$ cat src/rtl/div_unit.sv
`default_nettype none
// ============================================================================
// Module   : div_unit
// Purpose  : Iterative radix-2 restoring divider for RV32M DIV/DIVU/REM/REMU.
//            Accepts a request in IDLE, runs 32 shift/subtract iterations and
//            presents the result for one cycle. Latency is 33 cycles from
//            accept to result, with no early termination.
// Ports    : clk       - clock, all state on rising edge
//            reset     - asynchronous active-low reset
//            div_inst  - start request, sampled only in IDLE
//            funct3    - op select (bit0 = unsigned, bit1 = remainder)
//            rs1_data  - dividend
//            rs2_data  - divisor
//            div_kill  - pipeline flush, aborts an operation in progress
//            div_busy  - high while iterating or presenting the result
//            div_last  - one-cycle result strobe
//            Qo        - registered result, held until the next completion
// Revision : 1.0 - initial release
// ============================================================================
module div_unit (
    input  logic        clk,
    input  logic        reset,
    input  logic        div_inst,
    input  logic [2:0]  funct3,
    input  logic [31:0] rs1_data,
    input  logic [31:0] rs2_data,
    input  logic        div_kill,
    output logic        div_busy,
    output logic        div_last,
    output logic [31:0] Qo
);

    localparam logic [1:0] c_ST_IDLE = 2'd0;
    localparam logic [1:0] c_ST_ITER = 2'd1;
    localparam logic [1:0] c_ST_DONE = 2'd2;

    localparam logic [4:0] c_LAST_ITER = 5'd31;

    logic [1:0]  r_state;
    logic [1:0]  w_state_nxt;
    logic [4:0]  r_cnt;
    logic [32:0] r_rem;
    logic [31:0] r_quo;
    logic [31:0] r_dvsr;
    logic        r_sel_rem;
    logic        r_neg_q;
    logic        r_neg_r;

    logic        w_accept;
    logic        w_signed;
    logic [31:0] w_a_mag;
    logic [31:0] w_b_mag;
    logic [33:0] w_shift;
    logic [33:0] w_trial;
    logic        w_take;
    logic [32:0] w_rem_nxt;
    logic [31:0] w_quo_nxt;
    logic        w_finish;
    logic [31:0] w_sel;
    logic        w_neg;
    logic [31:0] w_result;

    // ------------------------------------------------------------------------
    // Request decode and operand conditioning
    // ------------------------------------------------------------------------
    assign w_accept = (r_state == c_ST_IDLE) && div_inst && !div_kill;
    assign w_signed = !funct3[0];

    // Magnitudes are treated as unsigned, so |0x80000000| stays 0x80000000.
    assign w_a_mag = (w_signed && rs1_data[31]) ? (32'd0 - rs1_data) : rs1_data;
    assign w_b_mag = (w_signed && rs2_data[31]) ? (32'd0 - rs2_data) : rs2_data;

    // ------------------------------------------------------------------------
    // One restoring iteration. The shifted partial remainder is kept one bit
    // wider than needed so bit 33 of the difference is a reliable sign.
    // ------------------------------------------------------------------------
    assign w_shift   = {r_rem, r_quo[31]};
    assign w_trial   = w_shift - {2'b00, r_dvsr};
    assign w_take    = !w_trial[33];
    assign w_rem_nxt = w_take ? w_trial[32:0] : w_shift[32:0];
    assign w_quo_nxt = {r_quo[30:0], w_take};

    assign w_finish  = (r_state == c_ST_ITER) && (r_cnt == c_LAST_ITER) && !div_kill;

    // Result is formed from the final iteration's next values so it can be
    // registered on the same edge that enters DONE.
    assign w_sel    = r_sel_rem ? w_rem_nxt[31:0] : w_quo_nxt;
    assign w_neg    = r_sel_rem ? r_neg_r : r_neg_q;
    assign w_result = w_neg ? (32'd0 - w_sel) : w_sel;

    // ------------------------------------------------------------------------
    // FSM: state register
    // ------------------------------------------------------------------------
    always_ff @(posedge clk or negedge reset) begin
        if (!reset) begin
            r_state <= c_ST_IDLE;
        end else begin
            r_state <= w_state_nxt;
        end
    end

    // ------------------------------------------------------------------------
    // FSM: next state
    // ------------------------------------------------------------------------
    always_comb begin
        w_state_nxt = r_state;
        case (r_state)
            c_ST_IDLE: begin
                if (w_accept) begin
                    w_state_nxt = c_ST_ITER;
                end
            end
            c_ST_ITER: begin
                if (div_kill) begin
                    w_state_nxt = c_ST_IDLE;
                end else if (r_cnt == c_LAST_ITER) begin
                    w_state_nxt = c_ST_DONE;
                end
            end
            // A kill in DONE is ignored: the result is already committed.
            c_ST_DONE: w_state_nxt = c_ST_IDLE;
            default:   w_state_nxt = c_ST_IDLE;
        endcase
    end

    // ------------------------------------------------------------------------
    // Datapath registers
    // ------------------------------------------------------------------------
    always_ff @(posedge clk or negedge reset) begin
        if (!reset) begin
            r_cnt     <= 5'd0;
            r_rem     <= 33'd0;
            r_quo     <= 32'd0;
            r_dvsr    <= 32'd0;
            r_sel_rem <= 1'b0;
            r_neg_q   <= 1'b0;
            r_neg_r   <= 1'b0;
            Qo        <= 32'd0;
        end else begin
            if (w_accept) begin
                r_cnt     <= 5'd0;
                r_rem     <= 33'd0;
                r_quo     <= w_a_mag;
                r_dvsr    <= w_b_mag;
                r_sel_rem <= funct3[1];
                // Divide by zero keeps the all-ones quotient un-negated.
                r_neg_q   <= w_signed && (rs1_data[31] ^ rs2_data[31]) && (rs2_data != 32'd0);
                r_neg_r   <= w_signed && rs1_data[31];
            end else if (r_state == c_ST_ITER) begin
                r_cnt <= r_cnt + 5'd1;
                r_rem <= w_rem_nxt;
                r_quo <= w_quo_nxt;
            end
            if (w_finish) begin
                Qo <= w_result;
            end
        end
    end

    // Outputs decode registered state only.
    assign div_busy = (r_state == c_ST_ITER) || (r_state == c_ST_DONE);
    assign div_last = (r_state == c_ST_DONE);

endmodule
`default_nettype wire
$ cat config.mk
export PLATFORM = ihp-sg13g2
export DESIGN_NAME = div_unit
export DESIGN_NICKNAME = d
export VERILOG_FILES = /design/src/rtl/div_unit.sv
export SDC_FILE = /design/constraint.sdc
export NUM_CORES = 1
export LEC_CHECK = 0
export BUFFER_PORTS_ARGS = -buffer_cell sg13g2_buf_2
export CORE_MARGIN = 22
export CORE_UTILIZATION = 55
export CTS_CLUSTER_SIZE = 6
export DETAILED_ROUTE_END_ITERATION = 12
export PLACE_DENSITY = 0.81
export REMOVE_ABC_BUFFERS = 1
export SLEW_MARGIN = 20
export SYNTH_ARGS = -nofsm -noshare
export SYNTH_HDL_FRONTEND = slang
export SYNTH_SLANG_ARGS = --single-unit
$ cat constraint.sdc
create_clock -name clk -period 2.8 [get_ports clk]
set_clock_uncertainty 0.15 [all_clocks]
set_input_delay 0.14 -clock clk [delete_from_list [all_inputs] [get_ports clk]]
set_output_delay 0.14 -clock clk [all_outputs]
set_load 0.02 [all_outputs]
==> run metrics, run 1 <==
crit-path cells=nand2b_2 -> o21ai_1 -> a22oi_1 -> a221oi_1 -> buf_1 -> buf_2 -> o21ai_1 -> a221oi_1 -> o21ai_1 -> xnor2_1 -> a22oi_1 -> nand3_1 -> nor4_1 -> nand4_1 -> buf_4 -> nor3_2 -> buf_2 -> nand4_1 -> nand4_1; CP bufs+invs=4; Worst Hold Class=input pin to register; CP Capture Point=Qo[26]$_DFFE_PN0P_; RR Startpoint=r_rem[1]$_DFFE_PN0P_; H-tree level count=5; HPWL after detailed placement=38.6 mm; CP Max Fanout=6; Starting Density=55.9%; Syn Std Cell Area=0.0195 mm^2; Startpoint Class=register; Syn Area/Cell=13.6 um^2; Worst-path clk slew=20 ps; Yosys warnings=1; first-pass GRT wire length=81.4 mm; Syn Inst Count=1,429; synth unique cells=35; fin worst setup slack=-363 ps; initial antenna violation count=0; nets@finish=2,095; Setup TNS Final=-6870 ps; LEAKAGE=769 nW; CTS tree=done; cell family with most CP delay=compound AO/OA/AOI/OAI gates; Period minus WS final=3160 ps; Hold Vio Cnt, Final=1; gpl congestion=0.530; Clock Sinks=139; vias in the first global route=12,000; failing checks=hold timing, fanout limit, setup timing; max_slew headroom=78.3%; Metal2 WL=26.5 mm; Congestion Overflow GR=0; Tapcells=0; boundary pin count=105; DRC errors left=0; CTS Root Cell=buf_8; Worst path slowest cell=a221oi_1; Layout area overhead=34.3%; Fin Hold WS=-12.7 ps; Overall Global Routing Usage=12.7%; drt pass-1 iters=6; VDD IR-drop max=17.0 mV; Setup-failing EPs final=29; Largest stage delay, worst path=280 ps; Vias/cell=6.61; Die ar.=0.0539 mm^2; pin count of the biggest net entering global routing=17; R2R setup slack=-360 ps; RSZ-0062 raised after global routing=true; CP Depth=19; Clock Path Buffers=3; average routed wire per standard cell=26.6 um; fin crit share=113%; later-pin clock latency in the skew report=380 ps; DRT Wirelength=54.0 mm; die height=232 um; number of DRC markers in iteration 0=1,124; I/O Buffers=103; crit path launch=r_rem[1]$_DFFE_PN0P_; share of layout cells above drive strength 1=12.5%; core box area=0.0349 mm^2; pins over their fanout limit=1; sequential fraction of the synthesis area=34.9%; cell count of the worst reg-to-reg path=19; CP Data Required Time=2900 ps; via count=13,400; Final Slew Violations=0; total CTS buffers=49; # rows=49; worst r2r dst=Qo[26]$_DFFE_PN0P_; Tightest Pin Transition=545 ps; Die W=232 um; crit end category=register; Peak Freq=0.316 GHz; Metal3 wire len=21.0 mm; total design power=12.0 mW; Routed Antenna Nets=0; FF+latch count, synth=139; Setup Crit Path Kind=register to register; final core utilization=75.1%; Diodes inserted=0; status=finished with violations; cell area power density=460 mW/mm^2; Metal4 wire length=6.37 mm; critical path arrival=3260 ps; maxcap violations=0
[tightest hold or removal path, cell delays in order]
cell	delay, ps
buf_2	60
inv_1	50
a21oi_1	80
xnor2_1	90
o21ai_1	50
[logic make-up after synthesis]
group	Yosys count	share of synthesized area [%]
buf+inv	187	7.84
xor+xnor	132	9.83
compound gates	340	17.3
simple gates	618	28.8
mux	13	1.21
flops	139	34.9
[per-layer routing]
layer   vias up  share of wire, %  track usage, %
Metal5        -              0.29               0
Metal4       18                12            1.02
Metal3     1047                39            17.6
Metal2     6092                49            34.2
Metal1     6278                 -               -
[state kept, by name, summed over array words and instances, names as in the netlist]
signal / count
Qo: 32
r_cnt: 5
r_dvsr: 32
r_neg_q: 1
r_neg_r: 1
r_quo: 32
r_rem: 33
r_sel_rem: 1
r_state: 2
[worst min-delay path by stage]
stage / start / depth (start not counted) / slack, ps / end
2_1_floorplan: reset / 0 / 90 / Qo[0]$_DFFE_PN0P_
3_3_place_gp: Qo[6]$_DFFE_PN0P_ / 2 / 120 / Qo[6]$_DFFE_PN0P_
3_5_place_dp: Qo[16]$_DFFE_PN0P_ / 2 / 130 / Qo[16]$_DFFE_PN0P_
4_1_cts: div_inst / 5 / 5 / r_quo[29]$_DFFE_PN0P_
5_1_grt: rs2_data[5] / 5 / 10 / r_dvsr[6]$_DFFE_PN0P_
6_report: rs2_data[5] / 5 / -10 / r_dvsr[6]$_DFFE_PN0P_
[cell usage after synthesis]
master | n | area (um^2)
mux2_1 | 13 | 236
nor2b_1 | 36 | 327
nor3_2 | 4 | 65.3
or4_1 | 21 | 305
and4_1 | 6 | 87.1
nor4_1 | 18 | 196
and3_1 | 10 | 127
xor2_1 | 47 | 682
buf_2 | 7 | 63.5
nor2_1 | 111 | 806
buf_8 | 7 | 165
a221oi_1 | 24 | 348
nand4_1 | 30 | 327
a21oi_1 | 55 | 499
and2_1 | 26 | 236
inv_1 | 59 | 321
a21o_1 | 17 | 216
nand3b_1 | 15 | 191
or2_1 | 9 | 81.6
nand2_1 | 160 | 1160
buf_16 | 3 | 136
a21oi_2 | 1 | 14.5
buf_4 | 5 | 72.6
nand2b_2 | 2 | 29.0
nor4_2 | 7 | 152
a22oi_1 | 55 | 597
nand3_1 | 69 | 626
o21ai_1 | 188 | 1710
nand2b_1 | 42 | 381
nor3_1 | 36 | 327
or3_1 | 13 | 165
buf_1 | 106 | 769
dfrbpq_1 | 139 | 6810
nor2_2 | 3 | 32.7
xnor2_1 | 85 | 1230
[report_power, final]
part	internal, mW	switching, mW
Combinational	2.69	3.27
Sequential	3.34	0.273
Clock	1.70	0.769
[repair_timing]
item                                    in CTS  in global routing
endpoints found under the setup margin      30                 46
resized for setup                           32                 31
pin swaps                                   50                 62
setup buffers                               36                 51
hold buffers                                85                  1
hold endpoints to repair                    69                  1
[layout by cell type, fill, tap and decap left out, types with 8 or more instances in the layout]
cell,instances
o21ai_1,188
or2_1,9
nand2b_1,41
and2_1,26
mux2_1,13
nor4_1,13
and3_1,10
nand2_1,152
nor3_2,8
nor3_1,32
xor2_1,47
a221oi_1,24
nand2_2,8
nor4_2,12
dfrbpq_1,134
dlygate4sd3_1,85
buf_8,45
buf_2,140
a21o_1,17
buf_1,429
nand4_1,30
nor2_1,108
a22oi_1,55
a21oi_1,52
buf_16,17
nor2b_1,34
or4_1,21
or3_1,13
nand3b_1,15
nand3_1,69
xnor2_1,85
inv_1,70
[cell type report]
cell class / count / area (um^2)
Fill cell: 1411 / 8670
Clock inverter: 11 / 59.9
Clock buffer: 49 / 1500
Sequential cell: 139 / 6820
Multi-Input combinational cell: 1103 / 11300
Inverter: 59 / 321
Timing Repair Buffer: 672 / 6170
[stage by stage]
stage          setup slack [ps]  area, um^2  instances
2_1_floorplan              -967       18300       1301
3_3_place_gp               -204       22400       1818
3_5_place_dp               -410       22400       1818
4_1_cts                    -223       25700       1997
5_1_grt                    -597       26200       2033
6_report                   -363       26200       2033
Power figures use the tool's default switching activity.
==> run 2: changes to the inputs <==
- ABC_AREA: not set -> 1
- CORE_UTILIZATION: 55 -> 54
- TNS_END_PERCENT: not set -> 1
==> run metrics, run 2 <==
Final Slew Violations=0 (unchanged); prevailing post-synth register cell=dfrbpq_1; Period minus WS final=4370 ps (+1210 ps); nets@finish=2,036 (-2.8%); average routed wire per standard cell=23.1 um (-13%); core box area=0.0307 mm^2 (-12%); top post-synthesis cells by area=dfrbpq_1, nand2_1, o21ai_1, nor2_1, a21oi_1; boundary pin count=105 (unchanged); Tapcells=0 (unchanged); maxcap violations=0 (unchanged); CP most frequent cell=buf_1; CP Data Required Time=2900 ps (about the same); mux contribution to synthesized area=0% (-1.2 points); Largest stage delay, worst path=200 ps (-80 ps); cell with the most instances after synthesis=nand2_1; Biggest register=r_rem; Metal4 wire length=4.59 mm (-28%); Diodes inserted=0 (unchanged); Vias/cell=5.86 (-11%); Hold Vio Cnt, Final=0 (-1); pins over their fanout limit=1 (unchanged); initial antenna violation count=0 (unchanged); Congestion Overflow GR=0 (unchanged); vias in the first global route=10,800 (-10%); Worst path slowest cell=dfrbpq_2; sequential fraction of the synthesis area=40.2% (+5.2 points); post-synth top area cell=dfrbpq_1; Yosys warnings=1 (unchanged); Syn Inst Count=1,322 (-7.5%); via count=11,600 (-14%); cell area power density=430 mW/mm^2 (-6.5%); Filler cells=1,249 (-11%); max reg flops=33 (unchanged); LEAKAGE=625 nW (-19%); pre-CTS WS=-1250 ps (-841 ps); Clock Path Buffers=3 (unchanged); Metal3 wire len=17.1 mm (-18%); H-tree level count=5 (unchanged); fin worst setup slack=-1570 ps (-1210 ps); Setup-failing EPs final=71 (+140%); Startpoint Class=register; Die ar.=0.0489 mm^2 (-9.3%); commonest non-fill, non-tap cells in the layout=buf_1, nand2_1, dfrbpq_1, nor2_1, o21ai_1; Routed Antenna Nets=0 (unchanged); total CTS buffers=49 (unchanged); synth unique cells=30 (-14%); share of layout cells above drive strength 1=12.9% (+0.37 points); Syn Area/Cell=12.8 um^2 (-6.0%); RSZ-0062 raised after global routing=true; DRC errors left=0 (unchanged); later-pin clock latency in the skew report=370 ps (about the same); CP Max Fanout=3 (-3); failing checks=fanout limit, setup timing; CTS Root Cell=buf_8; HPWL after detailed placement=32.7 mm (-15%); VDD IR-drop max=26.2 mV (+54%); Starting Density=55.2% (-0.75 points); status=finished with violations; Worst Hold Class=input pin to register; max_slew headroom=81.8% (+3.5 points); largest family of logic cells by synthesized area=simple AND/OR/NAND/NOR gates; Clock Sinks=139 (unchanged); Fin Hold WS=25.0 ps (+37.7 ps); xor/xnor share of the synthesized area=6.51% (-3.3 points); Peak Freq=0.229 GHz (-28%); critical path arrival=4470 ps (+1210 ps); Setup Crit Path Kind=register to register; die height=221 um (-4.8%); share of the synthesized area in the top cell type=40.2% (+5.2 points); first-pass GRT wire length=69.6 mm (-15%); FF+latch count, synth=139 (unchanged); drt pass-1 iters=6 (unchanged); Tightest Pin Transition=457 ps (-88.4 ps); commonest non-fill, non-tap cell in the layout=buf_1; DRT Wirelength=45.6 mm (-16%); Die W=221 um (-4.8%); simple-gate share of the synthesized area=31.4% (+2.5 points); pin count of the biggest net entering global routing=17 (unchanged); gpl congestion=0.529 (-0.21%); CTS tree=done; final core utilization=77.9% (+2.8 points); I/O Buffers=103 (unchanged); Syn Std Cell Area=0.0169 mm^2 (-13%); Metal2 WL=23.8 mm (-10%); Layout area overhead=41.2%; number of DRC markers in iteration 0=853 (-24%); fin crit share=156% (+43 points); compound-gate portion of the synthesized area=15.4% (-1.9 points); Worst-path clk slew=30 ps (about the same); crit end category=register; Overall Global Routing Usage=12.1% (-0.65 points); # rows=46 (-6.1%); Post-synth top cells=nand2_1, nor2_1, dfrbpq_1
-- run 2: worst max-delay path: cells and delay by family (launching register included) --
kind	cells	cell delay, ps
DFF	1	200
buffers and inverters	22	1570
AOI/OAI and AO/OA	3	180
xor gates and xnor gates	1	120
and+or+nand+nor	29	2020
-- run 2: layer usage --
layer	part of all wire, %	up-vias	global-route usage (%)
Metal1	-	5697	-
Metal2	52	5169	32.8
Metal3	38	680	16.5
Metal4	10	14	0.949
Metal5	0.12	-	0
-- run 2: through the flow --
| step | cells | power [mW] | cell area (um^2) | setup TNS (ps) |
|---|---|---|---|---|
| final | 1974 | 10.3 | 23900 | -45480 |
| after global routing | 1974 | 10.8 | 23900 | -68110 |
| after CTS | 1942 | 9.99 | 23600 | -40580 |
| after detailed placement | 1806 | 7.37 | 20600 | -47530 |
| after global placement | 1806 | 7.22 | 20600 | -36650 |
| after floorplan | 1264 | 5.67 | 16500 | -79190 |
-- run 2: final timing paths --
kind	start	to	slack, ps	depth (start not counted)
max in group asynchronous	reset	r_dvsr[20]$_DFFE_PN0P_	1490	5
min in group asynchronous	reset	r_quo[29]$_DFFE_PN0P_	240	2
worst max-delay path	r_rem[0]$_DFFE_PN0P_	Qo[30]$_DFFE_PN0P_	-1570	55
worst min-delay path	rs2_data[2]	r_dvsr[3]$_DFFE_PN0P_	30	7
worst max register to register	r_rem[0]$_DFFE_PN0P_	Qo[30]$_DFFE_PN0P_	-1570	55
worst min register to register	Qo[12]$_DFFE_PN0P_	Qo[12]$_DFFE_PN0P_	140	2
-- run 2: cell type report --
cell class                      instances  area, um^2  area share (%)
Sequential cell                       139        6810            28.5
Clock inverter                         11        59.9           0.250
Clock buffer                           49        1500            6.29
Inverter                              113         628            2.62
Timing Repair Buffer                  650        5670            23.7
Multi-Input combinational cell       1012        9250            38.6
-- run 2: logic make-up after synthesis --
kind of cell,count (synthesis)
compound gates,280
xor+xnor,76
buf+inv,171
flops,139
simple gates,656
-- run 2: what timing repair did --
item | 4_1_cts | 5_1_grt
resized for setup | 24 | 29
hold endpoints to repair | 72 | 0
hold buffers | 76 | 0
pin swaps | 0 | 18
setup buffers | 0 | 32
endpoints found under the setup margin | 75 | 85
-- run 2: report_power, final --
part	switching (mW)	internal, mW
clock network	0.765	1.70
registers	0.247	3.32
logic	2.42	1.84
==> run 3: changes to the inputs <==
- SETUP_SLACK_MARGIN: not set -> 0.02
==> run metrics, run 3 (synthesized netlist as in run 2, its figures left out) <==
RR Startpoint=r_rem[0]$_DFFE_PN0P_; Final Slew Violations=0 (unchanged); CP most frequent cell=buf_1; failing checks=fanout limit, setup timing; Vias/cell=5.86 (+0.14%); I/O Buffers=103 (unchanged); Tightest Pin Transition=459 ps (+2.31 ps); total CTS buffers=49 (unchanged); Filler cells=1,254 (+0.40%); Setup-failing EPs final=70 (-1.4%); Worst Hold Class=input pin to register; maxcap violations=0 (unchanged); cell area power density=430 mW/mm^2 (-0.11%); vias in the first global route=10,800 (+0.13%); core box area=0.0307 mm^2 (unchanged); via count=11,600 (+0.14%); die height=221 um (unchanged); Clock Sinks=139 (unchanged); later-pin clock latency in the skew report=370 ps (about the same); CP Max Fanout=3 (unchanged); pins over their fanout limit=1 (unchanged); RSZ-0062 raised after global routing=true; Fin Hold WS=25.7 ps (+0.650 ps); pre-CTS WS=-1250 ps (unchanged); Setup Crit Path Kind=register to register; worst r2r dst=Qo[30]$_DFFE_PN0P_; CTS tree=done; Biggest register=r_rem; Diodes inserted=0 (unchanged); CP Data Required Time=2900 ps (about the same); VDD IR-drop max=26.1 mV (-0.36%); CP bufs+invs=22 (unchanged); Routed Antenna Nets=0 (unchanged); gpl congestion=0.529 (unchanged); CTS Root Cell=buf_8; fin crit share=156% (about the same); cell count of the worst reg-to-reg path=55 (unchanged); number of DRC markers in iteration 0=894 (+4.8%); Tapcells=0 (unchanged); R2R setup slack=-1570 ps (about the same); crit end category=register; initial antenna violation count=0 (unchanged); critical path arrival=4470 ps (about the same); multi-input logic area=0.00925 mm^2 (unchanged); DRC errors left=0 (unchanged); Layout area overhead=41.2% (unchanged); max reg flops=33 (unchanged); commonest non-fill, non-tap cell in the layout=buf_1; LEAKAGE=624 nW (-0.19%); FF/Latch Area=0.00681 mm^2 (unchanged); commonest non-fill, non-tap cells in the layout=buf_1, nand2_1, dfrbpq_1, nor2_1, o21ai_1; CP Depth=55 (unchanged); cell family with most CP delay=simple AND/OR/NAND/NOR gates; Clock Path Buffers=3 (unchanged); Worst-path clk slew=30 ps (about the same); Starting Density=55.2% (unchanged); average routed wire per standard cell=23.1 um (about the same); drt pass-1 iters=5 (-1); share of layout cells above drive strength 1=12.9% (unchanged); status=finished with violations; Congestion Overflow GR=0 (unchanged); boundary pin count=105 (unchanged); fin worst setup slack=-1570 ps (-1.19 ps); Overall Global Routing Usage=12.1% (+0.014 points); crit path launch=r_rem[0]$_DFFE_PN0P_; Die W=221 um (unchanged); Startpoint Class=register; Hold Vio Cnt, Final=0 (unchanged); HPWL after detailed placement=32.7 mm (unchanged); Period minus WS final=4370 ps (+1.19 ps); Worst path slowest cell=dfrbpq_2; Largest stage delay, worst path=200 ps (about the same); max_slew headroom=81.7% (-0.092 points); DRT Wirelength=45.5 mm (about the same); H-tree level count=5 (unchanged); first-pass GRT wire length=69.7 mm (+0.17%); Die ar.=0.0489 mm^2 (unchanged); Peak Freq=0.229 GHz (about the same); CP Capture Point=Qo[30]$_DFFE_PN0P_; # rows=46 (unchanged); pin count of the biggest net entering global routing=17 (unchanged); nets@finish=2,036 (unchanged)
-- run 3: layout make-up --
| cell class | count | share of cell area (%) |
|---|---|---|
| Multi-Input combinational cell | 1012 | 38.6 |
| Sequential cell | 139 | 28.5 |
| Inverter | 113 | 2.62 |
| Clock inverter | 11 | 0.250 |
| Clock buffer | 49 | 6.29 |
| Timing Repair Buffer | 650 | 23.7 |
-- run 3: how the worst min path moves through the flow --
stage	startpoint	endpoint	slack [ps]	cells after the start
finish	rs2_data[2]	r_dvsr[3]$_DFFE_PN0P_	30	7
global route	rs1_data[6]	r_quo[7]$_DFFE_PN0P_	60	6
CTS	rs2_data[2]	r_dvsr[3]$_DFFE_PN0P_	10	7
detailed placement	Qo[12]$_DFFE_PN0P_	Qo[12]$_DFFE_PN0P_	130	2
global placement	r_cnt[3]$_DFFE_PN0P_	r_cnt[3]$_DFFE_PN0P_	130	2
floorplan	reset	Qo[0]$_DFFE_PN0P_	90	0
-- run 3: per-stage QoR --
step | std cells | total power [mW] | area, um^2 | setup TNS (ps) | util (%)
2_1_floorplan | 1264 | 5.67 | 16500 | -79190 | -
3_3_place_gp | 1806 | 7.22 | 20600 | -36650 | 67.2
3_5_place_dp | 1806 | 7.37 | 20600 | -47530 | 67.2
4_1_cts | 1942 | 10.0 | 23600 | -39490 | 76.7
5_1_grt | 1974 | 10.8 | 23900 | -68190 | 77.9
6_report | 1974 | 10.3 | 23900 | -45210 | 77.9
-- run 3: what timing repair did --
action	in CTS	in global routing
hold endpoints to repair	72	0
hold buffers	76	0
pin swaps	0	18
resized for setup	25	28
setup endpoints to repair	79	86
gates cloned	0	0
setup buffers	0	32
-- run 3: routing by layer --
metal   wire length, um  vias to the layer above  track usage, %
Metal5               61                        -               0
Metal4             4710                       12           0.940
Metal3            17100                      714            16.6
Metal2            23700                     5153            32.9
Metal1                -                     5697               -
-- run 3: power breakdown --
group / total [mW] / switching [mW] / internal [mW]
Sequential: 3.56 / 0.247 / 3.32
Combinational: 4.25 / 2.41 / 1.84
Clock: 2.47 / 0.760 / 1.70
-- run 3: worst register-to-register path, delay by kind of cell (launching register included) --
family	cells	stage delay (ps)
and+or+nand+nor	29	2030
buffers and inverters	22	1570
DFF	1	200
AOI/OAI and AO/OA	3	180
xor gates and xnor gates	1	120
